<file path="config.mk">
export PLATFORM = ihp-sg13g2
export DESIGN_NAME = quad_pwm_bridge
export DESIGN_NICKNAME = d
export VERILOG_FILES = /design/src/rtl/quad_pwm_bridge.sv
export SDC_FILE = /design/constraint.sdc
export NUM_CORES = 1
export LEC_CHECK = 0
export ABC_AREA = 1
export BUFFER_PORTS_ARGS = -buffer_cell sg13g2_buf_4
export CELL_PAD_IN_SITES_DETAIL_PLACEMENT = 0
export CELL_PAD_IN_SITES_GLOBAL_PLACEMENT = 1
export CORE_AREA = 18 18 232 235
export DETAILED_ROUTE_END_ITERATION = 7
export DIE_AREA = 0 0 250 253
export GPL_ROUTABILITY_DRIVEN = 1
export HOLD_SLACK_MARGIN = 0.12
export PLACE_DENSITY_LB_ADDON = 0.1
export SYNTH_ARGS = -nofsm -noshare
export SYNTH_HDL_FRONTEND = slang
export SYNTH_SLANG_ARGS = --single-unit
</file>
<file path="constraint.sdc">
create_clock -name clk -period 5.2 [get_ports clk]
set_clock_uncertainty 0.2 [all_clocks]
set_input_delay 0.78 -clock clk [delete_from_list [all_inputs] [get_ports clk]]
set_output_delay 0.78 -clock clk [all_outputs]
set_load 0.1 [all_outputs]
</file>
<file path="src/rtl/quad_pwm_bridge.sv">
// quad_pwm_bridge -- multi-channel quadrature decoder feeding per-channel PWM.
//
// Each channel synchronises its A/B phases, decodes quadrature steps into a
// position count that wraps modulo PPR, and flags illegal (double-bit)
// transitions. A shared divider/frame counter produces a PWM frame of 2^PW
// ticks; each channel latches its count as duty at frame start.
//
// Optional feature: define QPB_INDEX_EN to add the Z index input; a
// synchronised rising edge of Z[n] clears count n.
//
// Ports:
//   clk       single clock, rising edge
//   reset     asynchronous, active-low reset
//   A, B      [CH] encoder phases, asynchronous to clk
//   Z         [CH] index pulses (QPB_INDEX_EN only), asynchronous to clk
//   PPR       [PW] counts per revolution, shared by all channels
//   Rate      [24] PWM tick divider (0 or 1 = tick every cycle)
//   Position  [CH*PW] count of channel n in [n*PW +: PW]
//   pwm       [CH] registered PWM outputs
//   frame     one-cycle pulse on the cycle a frame starts
//   err       [CH] sticky illegal-transition flags
module quad_pwm_bridge #(
  parameter int CH = 2,
  parameter int PW = 10
) (
  input  logic             clk,
  input  logic             reset,
  input  logic [CH-1:0]    A,
  input  logic [CH-1:0]    B,
`ifdef QPB_INDEX_EN
  input  logic [CH-1:0]    Z,
`endif
  input  logic [PW-1:0]    PPR,
  input  logic [23:0]      Rate,
  output logic [CH*PW-1:0] Position,
  output logic [CH-1:0]    pwm,
  output logic             frame,
  output logic [CH-1:0]    err
);

  // Gray position of an (A,B) pair along the forward sequence 00,01,11,10.
  function automatic logic [1:0] gray_idx(input logic a, input logic b);
    case ({a, b})
      2'b00:   return 2'd0;
      2'b01:   return 2'd1;
      2'b11:   return 2'd2;
      default: return 2'd3;
    endcase
  endfunction

  logic [CH-1:0] a_s1_q, a_s1_d, a_s2_q, a_s2_d, a_prev_q, a_prev_d;
  logic [CH-1:0] b_s1_q, b_s1_d, b_s2_q, b_s2_d, b_prev_q, b_prev_d;

  logic [CH-1:0][PW-1:0] count_q, count_d;
  logic [CH-1:0][PW-1:0] duty_q, duty_d;
  logic [CH-1:0]         err_q, err_d;
  logic [CH-1:0]         pwm_q, pwm_d;
  logic [23:0]           div_q, div_d;
  logic [PW-1:0]         fcnt_q, fcnt_d;
  logic                  frame_q, frame_d;

  logic [CH-1:0][1:0] cur_idx, prev_idx;
  logic [CH-1:0]      step_inc, step_dec, step_bad;
  logic [CH-1:0]      idx_clear;
  logic [PW-1:0]      ppr_m1;
  logic               ppr_small;
  logic [23:0]        rate_m1;
  logic               tick, wrap;

  assign ppr_m1    = PPR - PW'(1);
  assign ppr_small = (PPR < PW'(2));

  // Two synchroniser stages plus a "previous" stage per phase bit.
  always_comb begin
    a_s1_d   = A;
    a_s2_d   = a_s1_q;
    a_prev_d = a_s2_q;
    b_s1_d   = B;
    b_s2_d   = b_s1_q;
    b_prev_d = b_s2_q;
  end

`ifdef QPB_INDEX_EN
  logic [CH-1:0] z_s1_q, z_s1_d, z_s2_q, z_s2_d, z_prev_q, z_prev_d;

  always_comb begin
    z_s1_d   = Z;
    z_s2_d   = z_s1_q;
    z_prev_d = z_s2_q;
  end

  assign idx_clear = z_s2_q & ~z_prev_q;

  always_ff @(posedge clk or negedge reset) begin
    if (!reset) begin
      z_s1_q   <= '0;
      z_s2_q   <= '0;
      z_prev_q <= '0;
    end else begin
      z_s1_q   <= z_s1_d;
      z_s2_q   <= z_s2_d;
      z_prev_q <= z_prev_d;
    end
  end
`else
  assign idx_clear = '0;
`endif

  // A move of +1 / -1 along the Gray sequence is a step; both bits changing
  // at once cannot be resolved into a direction and is reported instead.
  always_comb begin
    cur_idx  = '0;
    prev_idx = '0;
    step_inc = '0;
    step_dec = '0;
    step_bad = '0;
    for (int n = 0; n < CH; n++) begin
      cur_idx[n]  = gray_idx(a_s2_q[n], b_s2_q[n]);
      prev_idx[n] = gray_idx(a_prev_q[n], b_prev_q[n]);
      step_inc[n] = (cur_idx[n] == prev_idx[n] + 2'd1);
      step_dec[n] = (cur_idx[n] == prev_idx[n] - 2'd1);
      step_bad[n] = (a_s2_q[n] ^ a_prev_q[n]) & (b_s2_q[n] ^ b_prev_q[n]);
    end
  end

  // Forced-zero conditions (index clear, degenerate PPR, count out of range
  // after PPR was lowered) override any step; otherwise wrap modulo PPR.
  always_comb begin
    count_d = count_q;
    err_d   = err_q | step_bad;
    for (int n = 0; n < CH; n++) begin
      if (idx_clear[n] || ppr_small || (count_q[n] >= PPR)) begin
        count_d[n] = '0;
      end else if (step_inc[n]) begin
        count_d[n] = (count_q[n] == ppr_m1) ? '0 : count_q[n] + PW'(1);
      end else if (step_dec[n]) begin
        count_d[n] = (count_q[n] == '0) ? ppr_m1 : count_q[n] - PW'(1);
      end
    end
  end

  // The >= compare keeps the divider bounded if Rate is lowered mid-count.
  // pwm, duty, frame and the frame counter are all computed from next-state
  // values so they line up in the same cycle.
  always_comb begin
    rate_m1 = Rate - 24'd1;
    tick    = (Rate <= 24'd1) || (div_q >= rate_m1);
    div_d   = tick ? '0 : div_q + 24'd1;
    wrap    = tick && (fcnt_q == '1);
    fcnt_d  = tick ? fcnt_q + PW'(1) : fcnt_q;
    frame_d = wrap;
    duty_d  = duty_q;
    pwm_d   = '0;
    for (int n = 0; n < CH; n++) begin
      if (wrap) begin
        duty_d[n] = count_q[n];
      end
      pwm_d[n] = (fcnt_d < duty_d[n]);
    end
  end

  always_ff @(posedge clk or negedge reset) begin
    if (!reset) begin
      a_s1_q   <= '0;
      a_s2_q   <= '0;
      a_prev_q <= '0;
      b_s1_q   <= '0;
      b_s2_q   <= '0;
      b_prev_q <= '0;
      count_q  <= '0;
      duty_q   <= '0;
      err_q    <= '0;
      pwm_q    <= '0;
      div_q    <= '0;
      fcnt_q   <= '0;
      frame_q  <= 1'b0;
    end else begin
      a_s1_q   <= a_s1_d;
      a_s2_q   <= a_s2_d;
      a_prev_q <= a_prev_d;
      b_s1_q   <= b_s1_d;
      b_s2_q   <= b_s2_d;
      b_prev_q <= b_prev_d;
      count_q  <= count_d;
      duty_q   <= duty_d;
      err_q    <= err_d;
      pwm_q    <= pwm_d;
      div_q    <= div_d;
      fcnt_q   <= fcnt_d;
      frame_q  <= frame_d;
    end
  end

  assign Position = count_q;
  assign pwm      = pwm_q;
  assign frame    = frame_q;
  assign err      = err_q;

endmodule

</file>
==> results.rst, run 1 <==
.. list-table::
   :header-rows: 1

   * - Metric
     - Value
   * - Run status
     - finished with violations
   * - Violations in the final reports
     - fanout limit
   * - Mean cell area of the mapped netlist
     - 12.9 um2
   * - Sequential area share after synthesis
     - 0.394
   * - Static leakage
     - 2090 nW
   * - Via count of the first global-routing pass
     - 6109
   * - Worst EP arrival
     - 4.36 ns
   * - X dimension of the die
     - 250 um
   * - Iteration-0 DRC Markers
     - 227
   * - Fin. Hold Viols
     - 0
   * - Timing-limited maximum frequency
     - 228 MHz
   * - Worst-path cell with the longest stage delay
     - nand4_1
   * - Util after Layout
     - 0.287
   * - Max Fanout on Critical Path
     - 8
   * - Slew of the pin with the lowest slew margin
     - 0.390 ns
   * - IR drop worst, VDD
     - 0.00204 V
   * - Post-detailed-route count of antenna-violating nets
     - 0
   * - Total standard cell area after synthesis
     - 0.0113 mm2
   * - Capture point of the worst reg-to-reg path
     - pwm[0]
   * - Design Power
     - 2.76 mW
   * - Gpl congestion
     - 0.468
   * - Sequential cell area
     - 0.00446 mm2
   * - Cell depth of the worst min-delay path
     - 1
   * - Number of tap instances
     - 0
   * - Share of cells above drive strength 1
     - 0.118
   * - Number of antenna repair diodes
     - 0
   * - Detailed-route wire length per cell
     - 26.5 um
   * - Synthesis-to-finish area growth
     - 16.6%
   * - Cell depth of the worst flop-to-flop path
     - 34
   * - Total routing resource utilization after global routing
     - 0.0562
   * - Number of max-slew violations in the final report
     - 0
   * - Die height
     - 253 um
   * - Initial cell density of the core
     - 0.246
   * - Antenna violations before repair
     - 0
   * - Count of endpoints failing setup in the final report
     - 0
   * - Top_reg_cell synth
     - dfrbpq_1
   * - Synth area leader
     - dfrbpq_1
   * - Final net count
     - 1021
   * - Unique masters post-synth
     - 33
   * - Max-cap violations
     - 0
   * - Total negative slack for setup checks
     - 0 ns
   * - Number of cells produced by synthesis
     - 880
   * - Total wire length
     - 26100 um
   * - Pwr/cell area
     - 209 mW/mm2
   * - Crit path required time
     - 5.18 ns
   * - CTS buffer count
     - 17
   * - CTS Buffer Depth
     - 2
   * - Flip-flop and latch count after synthesis
     - 91
   * - Cts repair resizes
     - 0
   * - Rel. slew slack
     - 0.845
   * - Estimated wirelength of the detail-placed design
     - 21500 um
   * - WS Path Type
     - in2reg
   * - Worst Hold Launch
     - fcnt_q[1]
   * - Area occupied by multi-input gates
     - 0.00578 mm2
   * - Worst-path clk slew
     - 0.03 ns
   * - # rows
     - 57
   * - Nature of the critical path endpoint
     - flip-flop
   * - Most repeated library cell on the critical path
     - nand2_2
   * - Pin count of the biggest net entering global routing
     - 17
   * - Root Driver
     - buf_8
   * - Worst path setup slack after routing
     - 0.821 ns
   * - Min Clock Period, post-route
     - 4.38 ns
   * - Routed vias/inst
     - 5.66
   * - Final clock period utilization by the worst path
     - 0.842
   * - H-tree depth reported by CTS
     - 4
   * - TritonCTS clock tree
     - done
   * - Flop-to-flop setup slack
     - 1.76 ns
   * - Type of the tightest min-delay check
     - reg2reg
   * - Pre-CTS setup slack
     - 0.476 ns
   * - Number of max-fanout violations in the final report
     - 1
   * - Setup repair after global routing missed its margin
     - false
   * - Core region area
     - 0.0460 mm2
   * - Congestion Overflow GR
     - 0
   * - Critical Path Source Type
     - primary input
   * - Number of I/O port buffers
     - 64
   * - Routed vias
     - 5565
   * - Worst hold slack after final layout
     - 0.120 ns
   * - Drt first pass iters
     - 4
   * - Most area-consuming cells after synthesis
     - dfrbpq_1 (39%), nand2_1 (9.8%), xnor2_1 (7.8%)
   * - DR DRC count
     - 0
   * - Number of nets in the synthesized netlist
     - 920
   * - Proportion of netlist area held by the largest area contributor
     - 0.394
   * - End of the worst hold path
     - fcnt_q[1]
   * - CTS sink count
     - 91
   * - Top-Level Pins
     - 65
   * - Worst-skew pair later-pin latency
     - 0.30 ns
   * - Beginning of the worst register-to-register path
     - div_q[0]
   * - Wire length of the first global-routing pass
     - 40900 um
   * - Total number of yosys warnings
     - 1
   * - Critical Path Max Stage Delay
     - 0.37 ns
   * - # fillers
     - 3242
   * - Die area
     - 0.0633 mm2
-- placed cells by master (no fill, tap or decap), types with 16 or more instances in the layout --
cell and count:
a22oi_1 25, buf_16 16, nor2_1 116, o21ai_1 61
a21oi_1 33, nand2_1 153, xnor2_1 61, nor3_1 41
inv_1 137, nand4_1 19, buf_1 33, dlygate4sd3_1 16
nand3_1 28, dfrbpq_1 91, buf_4 64
-- final cells by class --
type                    count  share of cell area
inverters                 137              0.0574
clock buffers              17              0.0567
multi-input cells         621               0.438
repair buffers            113               0.108
clock inverters             5             0.00206
flip-flops and latches     91               0.338
-- worst max-delay path: cells and delay by family --
kind | cells | cell delay (ns)
AOI/OAI and AO/OA | 4 | 0.39
buffers and inverters | 5 | 0.51
and+or+nand+nor | 21 | 2.68
-- per-stage QoR --
stage          cells  area (um2)
3_3_place_gp     946       12200
3_5_place_dp     946       12200
2_1_floorplan    880       11300
5_1_grt          984       13200
6_report         984       13200
4_1_cts          984       13200
-- timing repair --
item / 4_1_cts / 5_1_grt
hold endpoints to repair: 16 / 0
setup buffers: 0 / 0
hold buffers: 16 / 0
-- power by group --
group	switching, mW	internal (mW)
sequential	0.0991	1.11
combinational	0.573	0.293
clock	0.225	0.463
total	0.898	1.87
-- worst max-delay path by stage --
| stage | startpoint | endpoint |
|---|---|---|
| finish | Rate[10] | pwm[0] |
| global route | Rate[10] | pwm[1] |
| CTS | Rate[10] | pwm[1] |
| detailed placement | Rate[10] | pwm[0] |
| global placement | Rate[10] | pwm[1] |
| floorplan | Rate[1] | pwm[1] |
-- cells in the mapped netlist (14+ instances only) --
cell type	n
nand2b_1	14
xnor2_1	61
nor3_1	41
inv_1	132
buf_1	25
nand2_1	153
a22oi_1	25
o21ai_1	61
nor2_1	116
dfrbpq_1	91
a21oi_1	33
nand3_1	28
nand4_1	19
nand2_2	14
-- state kept, by name (all words and copies together) (netlist names) --
signal / flops
b_prev_q: 2
div_q: 24
fcnt_q: 10
a_prev_q: 2
a_prev_d: 2
frame: 1
b_prev_d: 2
pwm: 2
err: 2
b_s1_q: 2
a_s1_q: 2
Position: 20
duty_q: 20
-- layer usage --
layer	global-route usage	part of all wire	wire length, um	up-vias
Metal1	-	-	-	3093
Metal2	0.132	0.53	13800	2444
Metal3	0.0956	0.47	12200	28
Metal4	0	0.0049	128	0
Metal5	0	0	0	-
-- cell families (layout without fill, tap and decap cells) --
family                    Yosys count  in the layout  synth area share
AOI/OAI and AO/OA                 131            131             0.114
xor gates and xnor gates           74             74            0.0948
buffers and inverters             168            272            0.0958
DFF                                91             91             0.394
and+or+nand+nor                   416            416             0.302
(Power assumes the default switching activity.)
==> inputs of run 2 (changes only) <==
==> constraint.sdc (replaced) <==
create_clock -name clk -period 3.8 [get_ports clk]
set_clock_uncertainty 0.2 [all_clocks]
set_input_delay 0.57 -clock clk [delete_from_list [all_inputs] [get_ports clk]]
set_output_delay 0.57 -clock clk [all_outputs]
set_load 0.1 [all_outputs]
==> results.rst, run 2 (synthesized netlist as in run 1, its figures left out) <==
.. list-table::
   :header-rows: 1

   * - Metric
     - Value
   * - Run status
     - finished with violations
   * - Violations in the final reports
     - fanout limit
   * - Final clock period utilization by the worst path
     - 0.901
   * - Timing-limited maximum frequency
     - 292 MHz
   * - Critical Path Source Type
     - primary input
   * - Number of I/O port buffers
     - 64
   * - Max Fanout on Critical Path
     - 7
   * - Pwr/cell area
     - 281 mW/mm2
   * - Min Clock Period, post-route
     - 3.42 ns
   * - Total routing resource utilization after global routing
     - 0.0556
   * - Static leakage
     - 2080 nW
   * - Total wire length
     - 25800 um
   * - Count of endpoints failing setup in the final report
     - 0
   * - Number of antenna repair diodes
     - 0
   * - DR DRC count
     - 0
   * - Iteration-0 DRC Markers
     - 209
   * - Antenna violations before repair
     - 0
   * - Most frequent standard cell in the layout excluding fill and tap cells
     - nand2_1
   * - # rows
     - 57
   * - Number of tap instances
     - 0
   * - Commonest cells after routing, fill and taps aside
     - nand2_1 (151), inv_1 (137), nor2_1 (116), dfrbpq_1 (91), buf_4 (66)
   * - Congestion Overflow GR
     - 0
   * - Post-detailed-route count of antenna-violating nets
     - 0
   * - Util after Layout
     - 0.293
   * - Routed Metal4 length
     - 135 um
   * - Cell depth of the worst flop-to-flop path
     - 25
   * - Total length of routed Metal3 wires
     - 11900 um
   * - Die area
     - 0.0633 mm2
   * - Final Cell Area
     - 0.0135 mm2
   * - X dimension of the die
     - 250 um
   * - Root Driver
     - buf_8
   * - Die height
     - 253 um
   * - Slew of the pin with the lowest slew margin
     - 0.318 ns
   * - Routed vias/inst
     - 5.57
   * - CTS Buffer Depth
     - 2
   * - Rel. slew slack
     - 0.873
   * - Worst hold slack after final layout
     - 0.117 ns
   * - Pin count of the biggest net entering global routing
     - 17
   * - Wire length of the first global-routing pass
     - 40300 um
   * - Nature of the critical path endpoint
     - flip-flop
   * - Routed vias
     - 5635
   * - Worst Hold Launch
     - duty_q[2]
   * - Critical Path Max Stage Delay
     - 0.17 ns
   * - Worst-skew pair later-pin latency
     - 0.31 ns
   * - Cell area after placement
     - 0.0123 mm2
   * - CTS buffer count
     - 17
   * - Number of max-slew violations in the final report
     - 0
   * - IR drop worst, VDD
     - 0.0112 V
   * - Number of max-fanout violations in the final report
     - 1
   * - Detailed-route wire length per cell
     - 25.5 um
   * - Cell depth of the worst min-delay path
     - 2
   * - Top-Level Pins
     - 65
   * - Beginning of the worst register-to-register path
     - div_q[0]
   * - Drt first pass iters
     - 4
   * - Via count of the first global-routing pass
     - 6078
   * - Fin. Hold Viols
     - 0
   * - Max-cap violations
     - 0
   * - Number of standard cells in the layout, taps in and fillers out
     - 1012
   * - Worst-path cell with the longest stage delay
     - nand4_1
   * - Flip-flop count of the largest register, all copies and words added
     - 24
   * - H-tree depth reported by CTS
     - 4
   * - Setup repair after global routing missed its margin
     - false
   * - Number of placed instances, taps included
     - 960
   * - Final net count
     - 1049
   * - Gpl congestion
     - 0.468
   * - Crit path required time
     - 3.77 ns
   * - TritonCTS clock tree
     - done
   * - Type of the tightest min-delay check
     - reg2reg
   * - CTS sink count
     - 91
   * - # fillers
     - 3215
   * - Most repeated library cell on the critical path
     - nand2_2
   * - Initial cell density of the core
     - 0.246
   * - End of the worst hold path
     - duty_q[2]
   * - Core region area
     - 0.0460 mm2
   * - Worst-path clk slew
     - 0.03 ns
   * - Capture point of the worst reg-to-reg path
     - div_q[23]
   * - Flop-to-flop setup slack
     - 0.76 ns
   * - Worst EP arrival
     - 3.40 ns
   * - Share of cells above drive strength 1
     - 0.123
   * - Register with the most flip-flops
     - div_q
   * - Synthesis-to-finish area growth
     - 19.0%
   * - Estimated wirelength of the detail-placed design
     - 21300 um
   * - WS Path Type
     - in2reg
   * - Metal2 Routed Length
     - 13700 um
run 2: cell types whose count changed in the layout (fill, tap and decap cells not counted), moves of 2 or more:
cell	change
dlygate4sd3_1	+3
buf_1	+22
buf_4	+2
nand2_2	+2
nand2_1	-2
run 2: power by group:
group | total (mW) | internal (mW) | switching [mW]
Clock | 0.947 | 0.634 | 0.311
Sequential | 1.65 | 1.52 | 0.135
Combinational | 1.19 | 0.408 | 0.784
run 2: layout make-up:
cell class	count	area (um2)	area share
clock buffer	17	749	0.0556
clock inverter	5	27.2	0.00202
inverter	137	758	0.0562
multi-input combinational	621	5820	0.431
sequential	91	4460	0.331
timing repair buffer	141	1680	0.124
run 2: worst max-delay path, delay by kind of cell:
kind                   cells  cell delay, ns
AND/OR/NAND/NOR           24            1.81
buffers and inverters      7            0.57
AO/OA/AOI/OAI              4            0.43
run 2: timing repair:
action / in CTS / in global routing
hold endpoints to repair: 15 / 4
setup endpoints to repair: 0 / 2
setup buffers: 0 / 11
resized for setup: 0 / 6
hold buffers: 15 / 4
run 2: how the worst max path moves through the flow:
stage	start	end	slack (ns)	depth (start not counted)
floorplan	Rate[1]	pwm[1]	0.33	33
global placement	Rate[10]	pwm[0]	0.03	34
detailed placement	Rate[10]	pwm[0]	-0.04	34
CTS	Rate[10]	pwm[0]	0.29	34
global route	Rate[0]	pwm[1]	0.01	34
finish	Rate[1]	pwm[1]	0.38	35
run 2: metrics by stage:
stage / worst slack [ns] / power (mW) / setup TNS [ns]
after floorplan: 0.332 / 2.49 / 0
after global placement: 0.0251 / 2.87 / 0
after detailed placement: -0.0353 / 2.86 / -0.0382
after CTS: 0.287 / 3.85 / 0
after global routing: 0.0126 / 4.03 / 0
final: 0.376 / 3.79 / 0
run 2: routing by layer:
layer	part of all wire	up-vias	GRT usage
Metal5	0	-	0
Metal1	-	3154	-
Metal3	0.46	28	0.0948
Metal4	0.0052	0	0
Metal2	0.53	2453	0.130
==> inputs of run 3 (changes only) <==
--- a/config.mk
+++ b/config.mk
@@ -9,9 +9,9 @@
 export BUFFER_PORTS_ARGS = -buffer_cell sg13g2_buf_4
 export CELL_PAD_IN_SITES_DETAIL_PLACEMENT = 0
 export CELL_PAD_IN_SITES_GLOBAL_PLACEMENT = 1
-export CORE_AREA = 18 18 232 235
+export CORE_AREA = 18 18 257 213
 export DETAILED_ROUTE_END_ITERATION = 7
-export DIE_AREA = 0 0 250 253
+export DIE_AREA = 0 0 275 231
 export GPL_ROUTABILITY_DRIVEN = 1
 export HOLD_SLACK_MARGIN = 0.12
 export PLACE_DENSITY_LB_ADDON = 0.1
==> results.rst, run 3 (synthesized netlist as in run 1, its figures left out) <==
.. list-table::
   :header-rows: 1

   * - Metric
     - Value
   * - Rel. slew slack
     - 0.864
   * - Nature of the critical path endpoint
     - flip-flop
   * - Flip-flop count of the largest register, all copies and words added
     - 24
   * - Worst EP arrival
     - 3.37 ns
   * - Via count of the first global-routing pass
     - 6111
   * - Die area
     - 0.0635 mm2
   * - CTS buffer count
     - 17
   * - Pin count of the biggest net entering global routing
     - 17
   * - Final clock period utilization by the worst path
     - 0.891
   * - Number of max-fanout violations in the final report
     - 1
   * - Design Power
     - 3.81 mW
   * - Number of tap instances
     - 0
   * - Number of standard cells in the layout, taps in and fillers out
     - 1003
   * - Commonest cells after routing, fill and taps aside
     - nand2_1 (153), inv_1 (137), nor2_1 (116), dfrbpq_1 (91), buf_4 (65)
   * - Static leakage
     - 2090 nW
   * - Max Fanout on Critical Path
     - 6
   * - Total routing resource utilization after global routing
     - 0.0567
   * - Core region area
     - 0.0460 mm2
   * - Worst-path cell with the longest stage delay
     - nor4_1
   * - Gpl congestion
     - 0.456
   * - Count of endpoints failing setup in the final report
     - 0
   * - Total negative slack for setup checks
     - 0 ns
   * - Worst path setup slack after routing
     - 0.414 ns
   * - Metal4 track demand over resource
     - 0
   * - Detailed-route wire length per cell
     - 26.5 um
   * - Estimated wirelength of the detail-placed design
     - 21700 um
   * - Iteration-0 DRC Markers
     - 151
   * - Setup repair after global routing missed its margin
     - false
   * - H-tree depth reported by CTS
     - 4
   * - Slew of the pin with the lowest slew margin
     - 0.340 ns
   * - Final Cell Area
     - 0.0134 mm2
   * - Root Driver
     - buf_8
   * - Type of the tightest min-delay check
     - reg2reg
   * - Worst-skew pair later-pin latency
     - 0.31 ns
   * - Pwr/cell area
     - 285 mW/mm2
   * - Crit path required time
     - 3.78 ns
   * - Synthesis-to-finish area growth
     - 18.2%
   * - GRT Max-Usage Layer
     - Metal2
   * - Min Clock Period, post-route
     - 3.39 ns
   * - CTS sink count
     - 91
   * - # rows
     - 51
   * - Fin. Hold Viols
     - 0
   * - WS Path Type
     - in2reg
   * - Metal2 Resource Use GR
     - 0.124
   * - Most repeated library cell on the critical path
     - nand2_1
   * - Violations in the final reports
     - fanout limit
   * - Total wire length
     - 26500 um
   * - Max-cap violations
     - 0
   * - Worst-path clk slew
     - 0.03 ns
   * - Congestion Overflow GR
     - 0
   * - DR DRC count
     - 0
   * - X dimension of the die
     - 275 um
   * - Number of I/O port buffers
     - 64
   * - Register with the most flip-flops
     - div_q
   * - TritonCTS clock tree
     - done
   * - # fillers
     - 3212
   * - Timing-limited maximum frequency
     - 295 MHz
   * - Pre-CTS setup slack
     - 0.0563 ns
   * - Post-detailed-route count of antenna-violating nets
     - 0
   * - Routed vias
     - 5620
   * - Critical Path Max Stage Delay
     - 0.19 ns
   * - Wire length of the first global-routing pass
     - 41400 um
   * - Most frequent standard cell in the layout excluding fill and tap cells
     - nand2_1
   * - Critical Path Source Type
     - primary input
   * - Die height
     - 231 um
   * - Number of antenna repair diodes
     - 0
   * - Drt first pass iters
     - 4
   * - Run status
     - finished with violations
   * - Cell area after placement
     - 0.0123 mm2
   * - Final net count
     - 1040
   * - Top-Level Pins
     - 65
   * - CTS Buffer Depth
     - 2
   * - Number of placed instances, taps included
     - 961
   * - Routing usage on Metal3
     - 0.104
   * - Antenna violations before repair
     - 0
   * - Share of cells above drive strength 1
     - 0.121
   * - Routed vias/inst
     - 5.60
   * - IR drop worst, VDD
     - 0.00328 V
   * - Initial cell density of the core
     - 0.246
   * - Number of max-slew violations in the final report
     - 0
==> run 3: cell count changes in the layout (fill, tap and decap cells not counted) <==
cell	previous run	this run
nand2b_1	13	14
nand2b_2	1	0
buf_2	1	4
nor4_2	2	1
nor4_1	3	4
buf_1	55	44
nor3_2	4	3
buf_4	66	65
nand2_1	151	153
nand2_2	16	14
nor3_1	40	41
==> run 3: where the power goes <==
group	switching (mW)	internal, mW
combinational	0.794	0.408
sequential	0.134	1.52
clock	0.320	0.634
total	1.25	2.56
==> run 3: path summary, 6_finish.rpt <==
kind,endpoint,from,depth (start not counted),slack (ns)
worst min register to register,duty_q[12],duty_q[12],2,0.12
min in group asynchronous,div_q[1],reset,2,0.42
worst max register to register,div_q[23],div_q[0],25,0.78
worst min-delay path,duty_q[12],duty_q[12],2,0.12
max in group asynchronous,Position[13],reset,4,2.33
worst max-delay path,pwm[0],Rate[9],34,0.41
==> run 3: critical path, delay by kind of cell <==
kind / cells / cell delay (ns)
buffers and inverters: 5 / 0.46
AOI/OAI and AO/OA: 2 / 0.12
and+or+nand+nor: 27 / 2.24
==> run 3: metrics by stage <==
step                hold slack (ns)   util
CTS                           0.121  0.290
global placement            -0.0159  0.267
finish                        0.116  0.291
global route                  0.141  0.291
floorplan                   -0.0164      -
detailed placement          -0.0158  0.267
==> run 3: timing repair <==
item	in CTS	in global routing
gates resized for setup	0	2
endpoints found under the hold margin	17	2
endpoints found under the setup margin	0	2
setup buffers	0	1
hold buffers	17	2
==> run 3: cell type report <==
cell class              count  area, um2  share of cell area
clock buffers              17        749              0.0560
clock inverters             5       27.2             0.00203
inverters                 137        758              0.0567
multi-input cells         621       5780               0.432
flip-flops and latches     91       4460               0.333
repair buffers            132       1610               0.120
==> run 3: metal layers <==
layer   wire length, um  part of all wire
Metal5                7           0.00026
Metal4              122            0.0046
Metal3            13400              0.51
Metal2            13000              0.49
